This design was run with a modified .lib file in place of the original IHP SG13G2 PDK's. Gate delays, capacitances and power were changed (see the excerpt below), so these are not the results of the original IHP SG13G2. The PDK's .lef, .gds and wire RC files are unchanged.

$ cat src/rtl/sw_act_pkg.sv
// Shared types and constants for the switching activity monitor and its harness.
package sw_act_pkg;

  typedef enum logic [1:0] {
    IDLE   = 2'd0,
    ARM    = 2'd1,
    COUNT  = 2'd2,
    REPORT = 2'd3
  } state_t;

  localparam int DEF_WIDTH  = 5;
  localparam int DEF_WINDOW = 256;

  // Ceiling log2; callers always pass values >= 2.
  function automatic int clog2(input int value);
    int result;
    int rem;
    result = 0;
    rem    = value - 1;
    while (rem > 0) begin
      result = result + 1;
      rem    = rem >>> 1;
    end
    return result;
  endfunction

endpackage

$ cat src/rtl/switching_activity_monitor_if.sv
// Sample and result bus between the power-experiment harness and the monitor.
// The res_peak signal exists only when SWACT_PEAK_EN is defined.
interface switching_activity_monitor_if
  import sw_act_pkg::*;
#(
  parameter int WIDTH  = DEF_WIDTH,
  parameter int WINDOW = DEF_WINDOW
) ();

  localparam int CNT_W = clog2((WINDOW - 1) * WIDTH + 1);
  localparam int SMP_W = clog2(WINDOW + 1);
  localparam int PK_W  = clog2(WIDTH + 1);

  logic             start;
  logic             smp_valid;
  logic [WIDTH-1:0] smp_data;
  logic             busy;
  logic             res_valid;
  logic             res_ready;
  logic [CNT_W-1:0] res_toggles;
  logic [SMP_W-1:0] res_ones;
`ifdef SWACT_PEAK_EN
  logic [PK_W-1:0]  res_peak;
`endif

  modport master (
    output start, smp_valid, smp_data, res_ready,
`ifdef SWACT_PEAK_EN
    input  res_peak,
`endif
    input  busy, res_valid, res_toggles, res_ones
  );

  modport slave (
    input  start, smp_valid, smp_data, res_ready,
`ifdef SWACT_PEAK_EN
    output res_peak,
`endif
    output busy, res_valid, res_toggles, res_ones
  );

endinterface

$ cat src/rtl/sw_act_popcount.sv
// Number of bits that differ between the current and previous sample.
module sw_act_popcount
  import sw_act_pkg::*;
#(
  parameter int WIDTH = DEF_WIDTH,
  parameter int PC_W  = clog2(WIDTH + 1)
) (
  input  logic [WIDTH-1:0] a,
  input  logic [WIDTH-1:0] b,
  output logic [PC_W-1:0]  count
);

  logic [WIDTH-1:0] diff;

  // Sum the XOR bits; purely combinational.
  always_comb begin
    diff  = a ^ b;
    count = '0;
    for (int i = 0; i < WIDTH; i++) begin
      count = count + PC_W'(diff[i]);
    end
  end

endmodule

$ cat src/rtl/switching_activity_monitor.sv
// Counts bit toggles and output-high samples over a window of WINDOW samples
// and returns one result per armed window over a valid/ready handshake.
// Define SWACT_PEAK_EN to add res_peak, the largest single-transition toggle count.
module switching_activity_monitor
  import sw_act_pkg::*;
#(
  parameter int WIDTH  = DEF_WIDTH,
  parameter int WINDOW = DEF_WINDOW
) (
  input logic clock,
  input logic reset,
  switching_activity_monitor_if.slave bus
);

  localparam int CNT_W = clog2((WINDOW - 1) * WIDTH + 1);
  localparam int SMP_W = clog2(WINDOW + 1);
  localparam int PK_W  = clog2(WIDTH + 1);

  generate
    if (WINDOW < 2) begin : g_window_check
      $error("switching_activity_monitor: WINDOW must be at least 2");
    end
  endgenerate

  state_t           state;
  logic [WIDTH-1:0] prev;
  logic [CNT_W-1:0] toggles;
  logic [SMP_W-1:0] ones;
  logic [SMP_W-1:0] samples;
  logic [PK_W-1:0]  pc;
  logic [CNT_W-1:0] toggles_next;
  logic [SMP_W-1:0] ones_next;
  logic             last_sample;
`ifdef SWACT_PEAK_EN
  logic [PK_W-1:0]  peak;
  logic [PK_W-1:0]  peak_next;
`endif

  sw_act_popcount #(.WIDTH(WIDTH), .PC_W(PK_W)) u_popcount (
    .a     (bus.smp_data),
    .b     (prev),
    .count (pc)
  );

  // Accumulator values after accepting the current sample.
  always_comb begin
    toggles_next = toggles + CNT_W'(pc);
    ones_next    = ones + SMP_W'(bus.smp_data[WIDTH-1]);
    last_sample  = (samples == SMP_W'(WINDOW - 1));
`ifdef SWACT_PEAK_EN
    peak_next    = (pc > peak) ? pc : peak;
`endif
  end

  // Window FSM with registered busy/result outputs.
  always_ff @(posedge clock) begin
    if (reset) begin
      state           <= IDLE;
      prev            <= '0;
      toggles         <= '0;
      ones            <= '0;
      samples         <= '0;
      bus.busy        <= 1'b0;
      bus.res_valid   <= 1'b0;
      bus.res_toggles <= '0;
      bus.res_ones    <= '0;
`ifdef SWACT_PEAK_EN
      peak            <= '0;
      bus.res_peak    <= '0;
`endif
    end else begin
      case (state)
        IDLE: begin
          if (bus.start) begin
            state    <= ARM;
            bus.busy <= 1'b1;
`ifdef SWACT_PEAK_EN
            peak     <= '0;
`endif
          end
        end
        ARM: begin
          // First sample only seeds prev; it has no predecessor to toggle against.
          if (bus.smp_valid) begin
            prev    <= bus.smp_data;
            ones    <= SMP_W'(bus.smp_data[WIDTH-1]);
            samples <= SMP_W'(1);
            toggles <= '0;
            state   <= COUNT;
          end
        end
        COUNT: begin
          if (bus.smp_valid) begin
            prev    <= bus.smp_data;
            toggles <= toggles_next;
            ones    <= ones_next;
            samples <= samples + SMP_W'(1);
`ifdef SWACT_PEAK_EN
            peak    <= peak_next;
`endif
            if (last_sample) begin
              state           <= REPORT;
              bus.busy        <= 1'b0;
              bus.res_valid   <= 1'b1;
              bus.res_toggles <= toggles_next;
              bus.res_ones    <= ones_next;
`ifdef SWACT_PEAK_EN
              bus.res_peak    <= peak_next;
`endif
            end
          end
        end
        REPORT: begin
          if (bus.res_ready) begin
            state         <= IDLE;
            bus.res_valid <= 1'b0;
          end
        end
        default: state <= IDLE;
      endcase
    end
  end

endmodule

$ cat src/flat_wrapper.sv
// flat-port wrapper written by rule: the top's interface ports become plain ports
module switching_activity_monitor_flat import sw_act_pkg::*;
#(
  parameter int WIDTH  = DEF_WIDTH,
  parameter int WINDOW = DEF_WINDOW
)
  (clock, reset, bus_start, bus_smp_valid, bus_smp_data, bus_res_ready, bus_busy, bus_res_valid, bus_res_toggles, bus_res_ones);
  switching_activity_monitor_if #(.WIDTH(WIDTH), .WINDOW(WINDOW)) bus_i ();
  input logic clock;
  input logic reset;
  input wire logic [$bits(bus_i.start)-1:0] bus_start;
  input wire logic [$bits(bus_i.smp_valid)-1:0] bus_smp_valid;
  input wire logic [$bits(bus_i.smp_data)-1:0] bus_smp_data;
  input wire logic [$bits(bus_i.res_ready)-1:0] bus_res_ready;
  output wire logic [$bits(bus_i.busy)-1:0] bus_busy;
  output wire logic [$bits(bus_i.res_valid)-1:0] bus_res_valid;
  output wire logic [$bits(bus_i.res_toggles)-1:0] bus_res_toggles;
  output wire logic [$bits(bus_i.res_ones)-1:0] bus_res_ones;
  assign bus_i.start = bus_start;
  assign bus_i.smp_valid = bus_smp_valid;
  assign bus_i.smp_data = bus_smp_data;
  assign bus_i.res_ready = bus_res_ready;
  assign bus_busy = bus_i.busy;
  assign bus_res_valid = bus_i.res_valid;
  assign bus_res_toggles = bus_i.res_toggles;
  assign bus_res_ones = bus_i.res_ones;
  switching_activity_monitor #(.WIDTH(WIDTH), .WINDOW(WINDOW)) u_core (.clock(clock), .reset(reset), .bus(bus_i));
endmodule
$ cat config.mk
export PLATFORM = ihp-sg13g2
export DESIGN_NAME = switching_activity_monitor_flat
export DESIGN_NICKNAME = d
export VERILOG_FILES = /design/src/rtl/sw_act_pkg.sv /design/src/rtl/switching_activity_monitor_if.sv /design/src/rtl/sw_act_popcount.sv /design/src/rtl/switching_activity_monitor.sv /design/src/flat_wrapper.sv
export SDC_FILE = /design/constraint.sdc
export NUM_CORES = 1
export LEC_CHECK = 0
export ABC_AREA = 1
export BUFFER_PORTS_ARGS = -buffer_cell sg13g2_buf_4
export CAP_MARGIN = 20
export CORE_ASPECT_RATIO = 1.25
export CORE_MARGIN = 24
export CORE_UTILIZATION = 30
export DETAILED_ROUTE_END_ITERATION = 8
export LIB_FILES = /design/modified/sg13g2_stdcell_typ_1p20V_25C.lib
export PLACE_DENSITY_LB_ADDON = 0.3
export SYNTH_ARGS = -nofsm -noshare
export SYNTH_HDL_FRONTEND = slang
export SYNTH_SLANG_ARGS = --single-unit
export TNS_END_PERCENT = 30
$ cat constraint.sdc
create_clock -name clock -period 5.5 [get_ports clock]
set_input_delay 0.55 -clock clock [delete_from_list [all_inputs] [get_ports clock]]
set_output_delay 0.55 -clock clock [all_outputs]
set_load 0.01 [all_outputs]
$ cat ihp-sg13g2_excerpts/config.mk
# From ihp-sg13g2/config.mk (excerpt)
# A value set with ?= is a default, which the design's own settings replace.
export DONT_USE_CELLS += \
sg13g2_lgcp_1 \
sg13g2_sighold \
sg13g2_slgcp_1 \
sg13g2_dfrbp_2
export MIN_ROUTING_LAYER    ?= Metal2
export MAX_ROUTING_LAYER    ?= Metal5
$ cat ihp-sg13g2_excerpts/tech.lef
# From ihp-sg13g2/lef/sg13g2_tech.lef (excerpt)
LAYER Metal2
  TYPE ROUTING ;
  DIRECTION VERTICAL ;
  PITCH 0.48 ;
  WIDTH 0.20 ;
END Metal2
LAYER Metal3
  TYPE ROUTING ;
  DIRECTION HORIZONTAL ;
  PITCH 0.42 ;
  WIDTH 0.20 ;
END Metal3
LAYER Metal4
  TYPE ROUTING ;
  DIRECTION VERTICAL ;
  PITCH 0.48 ;
  WIDTH 0.20 ;
END Metal4
LAYER Metal5
  TYPE ROUTING ;
  DIRECTION HORIZONTAL ;
  PITCH 0.42 ;
  WIDTH 0.20 ;
END Metal5
# From ihp-sg13g2/lef/sg13g2_stdcell.lef (excerpt)
SITE CoreSite
  CLASS CORE ;
  SIZE 0.48 BY 3.78 ;
END CoreSite
$ cat ihp-sg13g2_excerpts/setRC.tcl
# From ihp-sg13g2/setRC.tcl (excerpt)
# kohm/um and pF/um, for estimates until the routed wires are extracted.
set_layer_rc -layer Metal2 -resistance 2.53519E-03 -capacitance 1.69121E-04
set_layer_rc -layer Metal3 -resistance 1.54329E-03 -capacitance 1.82832E-04
set_layer_rc -layer Metal4 -resistance 6.31424E-04 -capacitance 1.66454E-04
set_layer_rc -layer Metal5 -resistance 6.84051E-04 -capacitance 8.57431E-05
set_wire_rc -signal -resistance 2.07259E-03 -capacitance 1.73072E-04
set_wire_rc -clock -resistance 2.48603E-03 -capacitance 1.44812E-04
$ cat ihp-sg13g2_excerpts/modified/cells.lib
/* modified .lib: these are not the original PDK's values */
/* An excerpt, not the whole library; the values are the modified ones that the flow read. Cells:
   for some kinds of gate, the type with the most total area after synthesis of run 1. Some cells of
   the worst setup path after synthesis of run 1 are included. Delay tables are given for some arcs
   of that path, cut to the rows and columns near its slews and loads. Of an arc's conditions, only
   those that set its delay on the path are kept. Further tables are examples, with their first few
   index points only. Everything else is left out. */
/* /design/modified/sg13g2_stdcell_typ_1p20V_25C.lib (modified) */
library (sg13g2_stdcell_typ_1p20V_25C) {
  delay_model : table_lookup;
  capacitive_load_unit (1,pf);
  leakage_power_unit : "1pW";
  time_unit : "1ns";
  voltage_unit : "1V";
  nom_voltage : 1.2;
  power_lut_template (POWER_7x7ds1) {
    variable_1 : input_transition_time;
    variable_2 : total_output_net_capacitance;
  }
  lu_table_template (TIMING_DELAY_7x7ds1) {
    variable_1 : input_net_transition;
    variable_2 : total_output_net_capacitance;
  }
  power_lut_template (passive_POWER_7x1ds1) {
    variable_1 : input_transition_time;
  }
  cell (sg13g2_a21oi_1) {
    area : 9.072;
    cell_leakage_power : 83.5682;
    pin (Y) {
      direction : "output";
      function : "!((A1*A2)+B1)";
      max_capacitance : 0.3;
      timing () {
        related_pin : "A1";
        timing_sense : negative_unate;
        timing_type : combinational;
        cell_rise (TIMING_DELAY_7x7ds1) {
          index_1 ("0.0186, 0.0966, 0.174");
          index_2 ("0.001, 0.0234, 0.039");
          values ( \
            "0.0698962, 0.266267, 0.400417", \
            "0.108245, 0.314631, 0.449412", \
            "0.129238, 0.355293, 0.491789" \
          );
        }
      }
    }
    pin (A1) {
      direction : "input";
      capacitance : 0.00382768;
    }
    pin (A2) {
      direction : "input";
      capacitance : 0.00387285;
    }
    pin (B1) {
      direction : "input";
      capacitance : 0.00365543;
    }
  }
  cell (sg13g2_and2_1) {
    area : 9.072;
    cell_leakage_power : 89.4465;
    pin (X) {
      direction : "output";
      function : "(A*B)";
      max_capacitance : 0.3;
      timing () {
        related_pin : "A";
        timing_sense : positive_unate;
        timing_type : combinational;
        cell_rise (TIMING_DELAY_7x7ds1) {
          index_1 ("0.0186, 0.0966");
          index_2 ("0.001, 0.0234");
          values ( \
            "0.0583418, 0.118872", \
            "0.0866687, 0.148056" \
          );
        }
      }
    }
    pin (A) {
      direction : "input";
      capacitance : 0.00355958;
    }
    pin (B) {
      direction : "input";
      capacitance : 0.00355057;
    }
  }
  cell (sg13g2_buf_1) {
    area : 7.2576;
    cell_leakage_power : 118.039;
    pin (X) {
      direction : "output";
      function : "A";
      max_capacitance : 0.3;
      timing () {
        related_pin : "A";
        timing_sense : positive_unate;
        timing_type : combinational;
        cell_rise (TIMING_DELAY_7x7ds1) {
          index_1 ("0.0186, 0.0966, 0.174");
          index_2 ("0.001, 0.0234, 0.039");
          values ( \
            "0.0487069, 0.113009, 0.155713", \
            "0.0813148, 0.146243, 0.189017", \
            "0.101712, 0.167363, 0.210056" \
          );
        }
      }
    }
    pin (A) {
      direction : "input";
      capacitance : 0.00289714;
    }
  }
  cell (sg13g2_dfrbpq_1) {
    area : 48.9888;
    cell_leakage_power : 403.308;
    pin (Q) {
      direction : "output";
      function : "IQ";
      max_capacitance : 0.3;
      timing () {
        related_pin : "CLK";
        timing_sense : non_unate;
        timing_type : rising_edge;
        cell_rise (TIMING_DELAY_7x7ds1) {
          index_1 ("0.0186, 0.0966, 0.174");
          index_2 ("0.001, 0.0234, 0.039");
          values ( \
            "0.251662, 0.356705, 0.426444", \
            "0.312152, 0.41812, 0.488046", \
            "0.353479, 0.459253, 0.52916" \
          );
        }
      }
    }
    pin (CLK) {
      direction : "input";
      capacitance : 0.00379446;
      internal_power () {
        rise_power (passive_POWER_7x1ds1) {
          index_1 ("0.0186, 0.0966, 0.174");
          values ( \
            "0.0100526, 0.00970106, 0.00972508" \
          );
        }
      }
    }
    pin (D) {
      direction : "input";
      capacitance : 0.00194488;
    }
    pin (RESET_B) {
      direction : "input";
      capacitance : 0.00696872;
    }
    ff (IQ,IQN) {
      clear : "RESET_B'";
      clocked_on : "CLK";
      next_state : "D";
    }
  }
  cell (sg13g2_inv_1) {
    area : 5.4432;
    cell_leakage_power : 42.2121;
    pin (Y) {
      direction : "output";
      function : "!(A)";
      max_capacitance : 0.3;
      timing () {
        related_pin : "A";
        timing_sense : negative_unate;
        timing_type : combinational;
        cell_fall (TIMING_DELAY_7x7ds1) {
          index_1 ("0.0966, 0.174, 0.3294");
          index_2 ("0.001, 0.0234");
          values ( \
            "0.0575421, 0.170882", \
            "0.0730899, 0.220248", \
            "0.0927537, 0.294118" \
          );
        }
      }
    }
    pin (A) {
      direction : "input";
      capacitance : 0.00275275;
    }
  }
  cell (sg13g2_nand2_1) {
    area : 7.2576;
    cell_leakage_power : 59.3093;
    pin (Y) {
      direction : "output";
      function : "!(A*B)";
      max_capacitance : 0.3;
    }
    pin (A) {
      direction : "input";
      capacitance : 0.00352083;
    }
    pin (B) {
      direction : "input";
      capacitance : 0.00363331;
    }
  }
  cell (sg13g2_nand2_2) {
    area : 10.8864;
    pin (Y) {
      direction : "output";
      function : "!(A*B)";
      max_capacitance : 0.6;
      timing () {
        related_pin : "A";
        timing_sense : negative_unate;
        timing_type : combinational;
        cell_fall (TIMING_DELAY_7x7ds1) {
          index_1 ("0.0966, 0.174, 0.3294");
          index_2 ("0.001, 0.0468");
          values ( \
            "0.0613169, 0.214055", \
            "0.0761788, 0.259362", \
            "0.0961827, 0.330645" \
          );
        }
      }
    }
    pin (A) {
      direction : "input";
      capacitance : 0.00682178;
    }
    pin (B) {
      direction : "input";
      capacitance : 0.00697002;
    }
  }
  cell (sg13g2_nor2_1) {
    area : 7.2576;
    cell_leakage_power : 63.8511;
    pin (Y) {
      direction : "output";
      function : "!(A+B)";
      max_capacitance : 0.3;
      internal_power () {
        related_pin : "B";
        rise_power (POWER_7x7ds1) {
          index_1 ("0.0186, 0.0966");
          index_2 ("0.001, 0.0234, 0.039");
          values ( \
            "0.00304878, 0.00361903, 0.00362245", \
            "0.00293493, 0.00327331, 0.00332179" \
          );
        }
      }
    }
    pin (A) {
      direction : "input";
      capacitance : 0.00453061;
    }
    pin (B) {
      direction : "input";
      capacitance : 0.0043494;
    }
  }
  cell (sg13g2_nor3_2) {
    area : 16.3296;
    pin (Y) {
      direction : "output";
      function : "!(A+B+C)";
      max_capacitance : 0.6;
      timing () {
        related_pin : "C";
        timing_sense : negative_unate;
        timing_type : combinational;
        cell_rise (TIMING_DELAY_7x7ds1) {
          index_1 ("0.174, 0.3294, 0.6408");
          index_2 ("0.001, 0.0468, 0.078");
          values ( \
            "0.0863048, 0.322851, 0.464881", \
            "0.10649, 0.383992, 0.530332", \
            "0.135659, 0.484005, 0.650623" \
          );
        }
      }
    }
    pin (A) {
      direction : "input";
      capacitance : 0.00858194;
    }
    pin (B) {
      direction : "input";
      capacitance : 0.00857018;
    }
    pin (C) {
      direction : "input";
      capacitance : 0.00830206;
    }
  }
  cell (sg13g2_o21ai_1) {
    area : 9.072;
    cell_leakage_power : 116.509;
    pin (Y) {
      direction : "output";
      function : "!((A1+A2)*B1)";
      max_capacitance : 0.3;
      timing () {
        related_pin : "A2";
        timing_sense : negative_unate;
        timing_type : combinational;
        cell_rise (TIMING_DELAY_7x7ds1) {
          index_1 ("0.0966, 0.174");
          index_2 ("0.001, 0.0234");
          values ( \
            "0.0835025, 0.239392", \
            "0.103115, 0.272455" \
          );
        }
      }
      internal_power () {
        related_pin : "B1";
        rise_power (POWER_7x7ds1) {
          index_1 ("0.0186, 0.0966, 0.174");
          index_2 ("0.001, 0.0234");
          values ( \
            "0.00269278, 0.00350936", \
            "0.00244892, 0.00313407", \
            "0.00268468, 0.00290406" \
          );
        }
      }
    }
    pin (A1) {
      direction : "input";
      capacitance : 0.00384357;
    }
    pin (A2) {
      direction : "input";
      capacitance : 0.00380828;
    }
    pin (B1) {
      direction : "input";
      capacitance : 0.00365898;
    }
  }
  cell (sg13g2_tiehi) {
    area : 7.2576;
    cell_leakage_power : 34.259;
    pin (L_HI) {
      direction : "output";
      function : "1";
    }
  }
  cell (sg13g2_xor2_1) {
    area : 14.5152;
    cell_leakage_power : 127.524;
    pin (X) {
      direction : "output";
      function : "(A^B)";
      max_capacitance : 0.3;
      timing () {
        related_pin : "B";
        timing_sense : positive_unate;
        timing_type : combinational;
        when : "!A";
        cell_rise (TIMING_DELAY_7x7ds1) {
          index_1 ("0.0186, 0.0966, 0.174");
          index_2 ("0.001, 0.0234, 0.039");
          values ( \
            "0.109294, 0.296887, 0.426637", \
            "0.155017, 0.345781, 0.47663", \
            "0.186103, 0.376978, 0.507811" \
          );
        }
      }
    }
    pin (A) {
      direction : "input";
      capacitance : 0.00603253;
    }
    pin (B) {
      direction : "input";
      capacitance : 0.00539239;
    }
  }
}
# results with the modified .lib
# Use of the excerpt's cells after synthesis of run 1
[synth_cell_usage]
columns = ["cell", "count", "total_area_um2"]
rows = [
  ["dfrbpq_1", 58, 2841.4],
  ["nor2_1", 57, 413.7],
  ["o21ai_1", 43, 390.1],
  ["a21oi_1", 31, 281.2],
  ["inv_1", 49, 266.7],
  ["xor2_1", 9, 130.6],
  ["nand2_1", 17, 123.4],
  ["buf_1", 13, 94.3],
  ["and2_1", 8, 72.6],
  ["nand2_2", 4, 43.5],
  ["nor3_2", 1, 16.3],
  ["tiehi", 1, 7.3],
  ["other types (13)", 68, 719.7],
  ["all cells", 359, 5400.8],
]

# Cell delays on the worst setup path before layout of run 1
# No wires, ideal clock.
[synth_launch]
path_kind = "in2reg"
port_arrival_ns = 0.5500
[synth_path_arcs]
columns = ["cell", "pins", "edges", "input_transition_ns", "load_cap_pF", "cell_delay_ns", "t_out_ns"]
rows = [
  ["xor2_1", "B to X", "rise to rise", 0.0000, 0.0103, 0.1762, 0.7262],
  ["inv_1", "A to Y", "rise to fall", 0.1683, 0.0071, 0.1114, 0.8376],
  ["o21ai_1", "B1 to Y", "fall to rise", 0.0795, 0.0069, 0.0660, 0.9036],
  ["nand2_2", "A to Y", "rise to fall", 0.1010, 0.0081, 0.0862, 0.9898],
  ["nor2_2", "B to Y", "fall to rise", 0.0640, 0.0125, 0.0845, 1.0743],
  ["nor2_1", "B to Y", "rise to fall", 0.0824, 0.0067, 0.0594, 1.1337],
  ["nand2_2", "A to Y", "fall to rise", 0.0412, 0.0071, 0.0449, 1.1786],
  ["nand3_1", "A to Y", "rise to fall", 0.0499, 0.0095, 0.1353, 1.3139],
  ["o21ai_1", "A2 to Y", "fall to rise", 0.1390, 0.0150, 0.1959, 1.5098],
  ["nand2_2", "A to Y", "rise to fall", 0.1817, 0.0067, 0.1003, 1.6101],
  ["nand2_2", "A to Y", "fall to rise", 0.0745, 0.0090, 0.0610, 1.6711],
  ["nand3_1", "A to Y", "rise to fall", 0.0492, 0.0168, 0.1934, 1.8645],
  ["nor3_2", "C to Y", "fall to rise", 0.2101, 0.0135, 0.1583, 2.0228],
  ["nand3_1", "A to Y", "rise to fall", 0.1489, 0.0130, 0.2097, 2.2325],
  ["xnor2_1", "B to Y", "fall to fall", 0.1833, 0.0075, 0.2247, 2.4572],
  ["o21ai_1", "A2 to Y", "fall to rise", 0.1050, 0.0036, 0.1036, 2.5608],
  ["and2_1", "A to X", "rise to rise", 0.0797, 0.0019, 0.0831, 2.6439],
]
[synth_capture]
arrival_time_ns = 2.6439
required_time_ns = 5.3124
path_slack_ns = 2.6685

# results with the modified .lib
==> results of run 1 <==
## worst max-delay path, stage by stage, from the launching register on
cell,delay [ns]
dfrbpq_1,0.36
inv_1,0.12
nor2_1,0.09
nor2_1,0.05
nor2_1,0.10
o21ai_1,0.10
nand2_2,0.06
nor2_2,0.05
o21ai_1,0.14
nand3_1,0.20
o21ai_1,0.22
nand2_2,0.11
nand2_2,0.07
nand3_1,0.22
nor3_2,0.18
nand3_1,0.27
xnor2_1,0.26
o21ai_1,0.12
and2_1,0.09
## layout by cell type, fill, tap and decap left out, drive strengths merged
master	count
nand2b	1
a21o	2
dfrbpq	58
nand2	21
nor2	63
nor2b	11
nor4	1
nor3	12
o21ai	43
inv	50
tiehi	58
a22oi	17
xor2	9
and2	9
and3	1
a21oi	31
buf	70
nand3	5
xnor2	8
nand4	3
## cells by family after synthesis
logic type,Yosys count
other,1
AO/OA/AOI/OAI,93
AND/OR/NAND/NOR,127
XOR/XNOR,17
buffers and inverters,63
flip-flops,58
## flip-flops by register name, indices dropped and copies added, names as in the netlist
register and cells:
u_core.bus.res_toggles 11, u_core.toggles 11, u_core.bus.res_ones 9, u_core.ones 9
u_core.samples 9, u_core.prev 5, u_core.state 2, u_core.bus.busy 1
u_core.bus.res_valid 1
## layout make-up
cell class | instances | area (sq um) | share of cell area
tie | 58 | 421 | 0.0594
clock buffer | 23 | 804 | 0.113
sequential | 58 | 2840 | 0.401
multi-input combinational | 237 | 2180 | 0.308
timing repair buffer | 47 | 566 | 0.0798
inverter | 50 | 274 | 0.0386
## path summary, 6_finish.rpt
kind / to / slack [ns]
worst max register to register: u_core.toggles[9] / 2.55
worst min register to register: u_core.bus.res_ones[7] / 0.49
worst min-delay path: u_core.state[1] / 0.40
worst max-delay path: u_core.toggles[9] / 2.55
## synth_stat cells
cell / count
a21o_1: 2
nor3_2: 1
nor3_1: 11
nand3_1: 5
o21ai_1: 43
nor4_1: 1
and2_2: 1
tiehi: 1
nand2b_1: 1
a21oi_1: 31
nand2_1: 17
inv_2: 1
nand2_2: 4
nor2b_1: 11
nor2_1: 57
nand4_1: 3
buf_1: 13
inv_1: 49
nor2_2: 6
and2_1: 8
dfrbpq_1: 58
xor2_1: 9
xnor2_1: 8
and3_2: 1
a22oi_1: 17
## metal layers
metal   up-vias  track usage  wire [um]
Metal5        -            0          0
Metal4        0            0         53
Metal3       16       0.0613       3870
Metal2     1060       0.0984       4810
Metal1     1380            -          -
## power groups by stage
stage | Clock (mW) | Sequential [mW] | Combinational [mW]
after floorplan | 0 | 0.537 | 0.0669
after global placement | 0 | 0.538 | 0.0867
after detailed placement | 0 | 0.538 | 0.0874
after CTS | 0.926 | 0.533 | 0.0876
after global routing | 0.947 | 0.534 | 0.0986
final | 0.914 | 0.533 | 0.0872
==> flow_metrics.tcl, run 1 <==
set metrics [dict create \
    status "finished, violations left" \
    failed_checks "fanout limit" \
    cts-resized-gates 0 \
    syn_area_per_cell_sq_um 15.0 \
    p_int_mw 1.28 \
    yosys.area.top_type "dfrbpq_1" \
    p_leak_nw 443 \
    setup_slack_ns 2.55 \
    die_w_um 168 \
    yosys_warnings 1 \
    die-height_um 198 \
    instances_no_fill 473 \
    ys_ff_latch 58 \
    synth_compound_area_frac 0.163 \
    place_ws_ns 2.28 \
    yosys.area_share.simple 0.196 \
    r2r_start "u_core.prev[0]" \
    rsz0062_at_grt "no" \
    grt_pass1_wl_um 14900 \
    first_global_vias 2484 \
    p_sw_uw 256 \
    wl_per_cell_um 18.5 \
    synth-xor-area-share 0.0457 \
    cts_hold_buf 0 \
    drcViolationCount 0 \
    start_util 0.305 \
    vias 2456 \
    skew_ns 0.00324 \
    finalCritPeriodShare 0.537 \
    synthCells 359 \
    yosys.area.top_type_share 0.526 \
    grt_max_degree 17 \
    cts_root_buffer "buf_8" \
    post-route-cell-area_sq_um 7090 \
    synth_area_sq_um 5400 \
    synth_cell_types 25 \
    slew_headroom 0.849 \
    cts_num_sinks 58 \
    cts_tree "done" \
    drt-initial-drc-count 88 \
    cts_buffer_depth 2 \
    cp_data_arrival_time_ns 3.09 \
    min-delay-path-class "primary input to register" \
    start_kind "register" \
    pwr-share-comb 0.057 \
    cts_setup_buffers 0 \
    dp_hpwl_um 6780 \
    htree_levels 4 \
    swShare 0.167 \
    postRouteAntennaNets 0 \
    finalPower_mw 1.53 \
    cts_buffers 17 \
    rr_worst_depth 18 \
    power_density_nw_per_um2 216 \
    placed_area_sq_um 6290 \
    area_delta_synth_final_pct 31.3 \
    muxShareOfSynthArea 0 \
    hold_ws_ns 0.404 \
    row_count 39 \
    setup_viol 0 \
    fanout_violations 1 \
    final_util 0.401 \
    taps 0 \
    routed_wl_um 8730 \
    synthTopCellsByArea "dfrbpq_1 (53%), nor2_1 (7.7%), o21ai_1 (7.2%)" \
    cts.clk_slew.worst_paths_ns 0.03 \
    finalHoldViolations 0 \
    holdPathStages 2 \
    io_pins 32 \
    critPathCaptureType "register" \
    clkLatencyLatePin_ns 0.32 \
    critPathMaxFanout 4 \
    seq_area_frac_synth 0.526 \
    clkPwrFrac 0.595 \
    antenna_found_initial 0 \
    required_ns 5.63 \
    slew_violations 0 \
    path_class "register to register" \
    fillCellCount 1113 \
    portBuffers 31 \
    ir_drop_mv 3.69 \
    final_layout_size_suffix_gt1_frac 0.144 \
    n_antenna_cell 0 \
    nets 479 \
    synth_comb_area_leader "simple AND/OR/NAND/NOR gates" \
    maxCapViolations 0 \
    grt_overflow_total 0 \
    placed_cells 450 \
    viasPerCell 5.19 \
    finalCriticalPeriod_ns 2.95 \
    hp-start "reset" \
    place.gp.congestion 0.482 \
    gr-usage-all-layers 0.0389 \
    die_area_sq_um 33300 \
    core-area_sq_um 17700 \
    dr.pass1.iters 4 \
    worstSetupStartpoint "u_core.prev[0]" \
    setup_tns_ns 0 \
    max_slew.worst_pin.slew_ns 0.379 \
    seqPwrFrac 0.348 \
    fmaxAchievable_mhz 338 \
]
Power figures use the tool's default switching activity.
==> run 2: changes to the inputs <==
- ABC_AREA: 1 -> 0
- clock period: 5.5 -> 3 ns (I/O delays scaled with it)
# results with the modified .lib
==> run 2 against run 1 <==
The run still ends with fanout limit unresolved. Fmax increased by 6.4%. Clock skew up 0.011 ns. Area after synthesis grew 11%. Final cell count rose by 7.4%. First-iteration DRC count increased by 61%. Die area is 8.0% higher. Setup slack lost 2.3 ns. Total power is 84% higher. Via count up 17%. Combinational power rose by 95%. Critical path type unchanged. Largest power group unchanged. Highest routed layer is now Metal5.
==> flow_metrics.tcl, run 2 <==
set metrics [dict create \
    synth_cell_types 33 \
    top_regs "u_core.bus.res_toggles (11), u_core.toggles (11)" \
    reg2reg_setup_slack_ns 0.22 \
    ys_ff_latch 58 \
    drt-initial-drc-count 142 \
    synthTopCellsByArea "dfrbpq_1 (47%), nand2_1 (6.7%), a21oi_1 (6.2%)" \
    gr-usage-all-layers 0.0452 \
    final_util 0.393 \
    slowest_delay_ns 0.35 \
    io_pins 32 \
    yosys.area.top_type "dfrbpq_1" \
    cts_buffer_depth 2 \
    cts_buffers 17 \
    grt_max_degree 17 \
    vias 2866 \
    ys.flop_type "dfrbpq_1" \
    cts_root_buffer "buf_8" \
    hold_end "u_core.prev[2]" \
    core-area_sq_um 19600 \
    synthCells 390 \
    ir_drop_mv 21.6 \
    placed_area_sq_um 6870 \
    start_kind "register" \
    yosys.area.top_type_share 0.474 \
    rsz0062_at_grt "no" \
    nets 514 \
    setup_tns_ns 0 \
    cp_data_arrival_time_ns 2.86 \
    final_layout_size_suffix_gt1_frac 0.118 \
    failed_checks "fanout limit" \
    fillCellCount 1257 \
    yosys_warnings 1 \
    r2r_start "u_core.prev[3]" \
    start_util 0.306 \
    finalCriticalPeriod_ns 2.78 \
    seq_area_frac_synth 0.474 \
    slowest_stage "a221oi_1" \
    viasPerCell 5.64 \
    cts_num_sinks 58 \
    finalPower_mw 2.83 \
    die_area_sq_um 35900 \
    syn_area_per_cell_sq_um 15.4 \
    htree_levels 4 \
    grt_pass1_wl_um 18300 \
    hold_ws_ns 0.239 \
    final_cell_mix "dfrbpq_1 (58), tiehi (58), nand2_1 (55), nor2_1 (46), a21oi_1 (41)" \
    n_antenna_cell 0 \
    maxCapViolations 0 \
    clkLatencyLatePin_ns 0.33 \
    fanout_violations 1 \
    path_class "register to register" \
    antenna_found_initial 0 \
    critPathMaxFanout 7 \
    row_count 41 \
    postRouteAntennaNets 0 \
    required_ns 3.09 \
    slew_violations 0 \
    taps 0 \
    synth_area_sq_um 5990 \
    grt_overflow_total 0 \
    rr_worst_depth 9 \
    cts.clk_slew.worst_paths_ns 0.03 \
    area_delta_synth_final_pct 28.2 \
    cts_tree "done" \
    post-route-cell-area_sq_um 7680 \
    min-delay-path-class "primary input to register" \
    p_leak_nw 489 \
    path_common_cell "a221oi_1" \
    hp-start "bus_smp_data[2]" \
    place.gp.congestion 0.483 \
    portBuffers 31 \
    slew_headroom 0.842 \
    max_slew.worst_pin.slew_ns 0.397 \
    synth_most_common_cell "dfrbpq_1" \
    holdPathStages 3 \
    finalHoldViolations 0 \
    dp_hpwl_um 8470 \
    drcViolationCount 0 \
    power_density_nw_per_um2 368 \
    crit_chain "xnor2_1, a21oi_1, a221oi_1, a221oi_1, nor4_2, buf_1, or2_1, o21ai_1, a22oi_1" \
    routed_wl_um 11300 \
    setup_viol 0 \
    yosys-top-cells-count "dfrbpq_1 (58), nand2_1 (55), nor2_1 (46), a21oi_1 (41), o21ai_1 (30)" \
    die_w_um 174 \
    critPathCaptureType "register" \
    fmaxAchievable_mhz 360 \
    first_global_vias 2935 \
    finalCritPeriodShare 0.926 \
    die-height_um 206 \
    reg2reg_to "u_core.toggles[10]" \
    dr.pass1.iters 4 \
    skew_ns 0.0138 \
    status "finished, violations left" \
    wl_per_cell_um 22.2 \
]
## run 2: routing by layer
metal   share of wire  vias up  wire length [um]  GRT usage
Metal1              -     1557                 -          -
Metal2           0.59     1255              6630      0.123
Metal3           0.38       51              4330     0.0642
Metal4          0.027        3               301   0.000499
Metal5         0.0029        -                33          0
## run 2: report_power, final
part	internal (mW)	switching (mW)	total, mW
sequential	0.968	0.00951	0.978
clock	1.31	0.366	1.68
combinational	0.0676	0.103	0.170
## run 2: worst max path at each step
| stage | start | end | slack (ns) | depth (start not counted) |
|---|---|---|---|---|
| 6_report | u_core.prev[3] | u_core.toggles[10] | 0.22 | 9 |
| 5_1_grt | u_core.prev[3] | u_core.toggles[10] | 0.006 | 9 |
| 4_1_cts | u_core.prev[0] | u_core.bus.res_toggles[5] | 0.20 | 9 |
| 3_5_place_dp | u_core.prev[0] | u_core.bus.res_toggles[5] | 0.23 | 9 |
| 3_3_place_gp | bus_smp_data[0] | u_core.toggles[7] | 0.33 | 10 |
| 2_1_floorplan | u_core.prev[0] | u_core.bus.res_toggles[5] | 0.47 | 9 |
## run 2: logic make-up after synthesis
kind of cell	after synthesis	synth area share
and+or+nand+nor	170	0.244
AOI/OAI and AO/OA	92	0.150
DFF	58	0.474
xor gates and xnor gates	35	0.0848
buffers and inverters	33	0.0400
muxes	1	0.00636
other	1	0.00121
## run 2: per-stage QoR
stage,std cells,worst slack (ns)
4_1_cts,507,0.201
2_1_floorplan,447,0.471
3_5_place_dp,484,0.232
5_1_grt,508,0.00650
3_3_place_gp,484,0.327
6_report,508,0.223
## run 2: area by class of cell
type	instances	area, sq um	share of cell area
tie	58	421	0.0548
sequential	58	2840	0.370
clock buffer	23	804	0.105
multi-input combinational	298	2900	0.378
timing repair buffer	55	624	0.0812
inverter	16	87.1	0.0113
## run 2: worst max-delay path, delay by kind of cell, from the launching register on
kind / cells / cell delay, ns
AO/OA/AOI/OAI: 5 / 1.16
AND/OR/NAND/NOR: 2 / 0.49
flip-flops: 1 / 0.34
XOR/XNOR: 1 / 0.32
buffers and inverters: 1 / 0.22
## run 2: what timing repair did
action,in CTS,in global routing
hold buffers,0,0
endpoints found under the setup margin,0,2
hold endpoints to repair,0,0
resized for setup,0,0
setup buffers,0,1
==> run 3: changes to the inputs <==
- BUFFER_PORTS_ARGS: -buffer_cell sg13g2_buf_4 -> not set
- DONT_BUFFER_PORTS: not set -> 1
# results with the modified .lib
==> run 3 against run 2 <==
The run still ends with fanout limit unresolved. Sequential share of layout area grew 2.4 points. Combinational power is 12% lower. Critical path depth unchanged. Largest cell class unchanged. Via count is 3.6% lower. Non-clock buffer count shrank 34. First-iteration DRC count rose by 9.9%. Routed wire length down 2.3%. Final cell count fell by 6.7%. Setup slack worse by 0.027 ns.
==> flow_metrics.tcl, run 3 (synthesis results as in run 2) <==
set metrics [dict create \
    status "finished, violations left" \
    failed_checks "fanout limit" \
    crit_family "XOR/XNOR gates" \
    cts_tree "done" \
    power_density_nw_per_um2 389 \
    cts.clk_slew.worst_paths_ns 0.03 \
    p_leak_nw 496 \
    worst-path-buf-inv 1 \
    ir_drop_mv 6.26 \
    fmaxAchievable_mhz 357 \
    vias 2764 \
    portBuffers 0 \
    clkLatencyLatePin_ns 0.33 \
    setup_slack_ns 0.196 \
    final_cell_mix "dfrbpq_1 (58), tiehi (58), nand2_1 (55), nor2_1 (46), a21oi_1 (40)" \
    setup_viol 0 \
    seqPwrFrac 0.348 \
    postRouteAntennaNets 0 \
    pwr-share-comb 0.053 \
    taps 0 \
    critPathCaptureType "register" \
    max_slew.worst_pin.slew_ns 0.403 \
    slew_headroom 0.839 \
    antenna_found_initial 0 \
    first_global_vias 2783 \
    top_regs "u_core.bus.res_toggles (11), u_core.toggles (11)" \
    slowest_delay_ns 0.47 \
    finalHoldViolations 0 \
    skew_ns 0.00814 \
    path_common_cell "xnor2_1" \
    finalCriticalPeriod_ns 2.80 \
    n_antenna_cell 0 \
    wl_per_cell_um 23.3 \
    core-area_sq_um 19600 \
    cts_root_buffer "buf_8" \
    path_class "register to register" \
    cts_buffer_depth 2 \
    final_util 0.369 \
    maxCapViolations 0 \
    reg2reg_setup_slack_ns 0.20 \
    critPathMaxFanout 7 \
    finalCritPeriodShare 0.935 \
    clkPwrFrac 0.599 \
    slowest_stage "a221oi_1" \
    start_util 0.306 \
    die-height_um 206 \
    grt_max_degree 39 \
    area_delta_synth_final_pct 20.4 \
    cp_data_arrival_time_ns 2.93 \
    cts_num_sinks 58 \
    p_sw_uw 473 \
    cts_buffers 17 \
    gr-usage-all-layers 0.0439 \
    final_layout_size_suffix_gt1_frac 0.0633 \
    crit_chain "xnor2_1, xnor2_1, xnor2_1, a221oi_1, nor4_2, buf_1, or2_1, nor4_1, a21o_1" \
    routed_wl_um 11000 \
    row_count 41 \
    io_pins 32 \
    swShare 0.168 \
    slew_violations 0 \
    min-delay-path-class "primary input to register" \
    nets 480 \
    start_kind "register" \
    setup_tns_ns 0 \
    p_int_mw 2.34 \
    htree_levels 4 \
    dr.pass1.iters 4 \
    fanout_violations 1 \
    place.gp.congestion 0.477 \
    grt_overflow_total 0 \
    die_area_sq_um 35900 \
    drt-initial-drc-count 156 \
    place_ws_ns 0.238 \
    drcViolationCount 0 \
    grt_pass1_wl_um 17800 \
    dp_hpwl_um 8180 \
    viasPerCell 5.83 \
    die_w_um 174 \
    required_ns 3.13 \
]
run 3: changes by cell type in the layout (fill, tap and decap cells not counted):
cell / before / now
buf_1: 24 / 21
a21oi_2: 0 / 1
a21oi_1: 41 / 40
buf_4: 31 / 0
run 3: worst paths after layout:
check	startpoint	to	depth (start not counted)
worst min-delay path	reset	u_core.bus.res_ones[1]	1
worst min register to register	u_core.prev[2]	u_core.prev[2]	2
worst max register to register	u_core.prev[0]	u_core.toggles[7]	9
worst max-delay path	u_core.prev[0]	u_core.toggles[7]	9
run 3: final cells by class:
class                   instances  area, sq um
fillers                      1259        12300
multi-input cells             298         2910
flip-flops and latches         58         2840
clock buffers                  23          804
tie cells                      58          421
repair buffers                 21          152
inverters                      16         87.1
run 3: metrics by stage:
stage / total power, mW / instances / hold slack [ns] / area (sq um)
after global placement: 1.13 / 449 / 0.436 / 6390
after floorplan: 1.11 / 447 / 0.458 / 6410
after detailed placement: 1.13 / 449 / 0.439 / 6390
after global routing: 2.89 / 474 / 0.0875 / 7220
after CTS: 2.83 / 472 / 0.0771 / 7200
final: 2.81 / 474 / 0.0648 / 7220
run 3: layer usage:
| metal | share of wire | vias to the layer above | GRT usage | routed length [um] |
|---|---|---|---|---|
| Metal1 | - | 1489 | - | - |
| Metal2 | 0.60 | 1214 | 0.121 | 6600 |
| Metal3 | 0.38 | 61 | 0.0613 | 4140 |
| Metal4 | 0.027 | 0 | 0 | 296 |
| Metal5 | 0 | - | 0 | 0 |
run 3: what timing repair did:
action                     4_1_cts  5_1_grt
setup endpoints to repair        0        6
hold buffers                     0        0
resized for setup                0        1
setup buffers                    0        2
run 3: power groups by stage:
stage	clock [mW]	sequential (mW)	combinational [mW]
4_1_cts	1.71	0.978	0.143
6_report	1.68	0.978	0.149
2_1_floorplan	0	0.983	0.132
3_5_place_dp	0	0.987	0.142
5_1_grt	1.74	0.979	0.165
3_3_place_gp	0	0.986	0.141
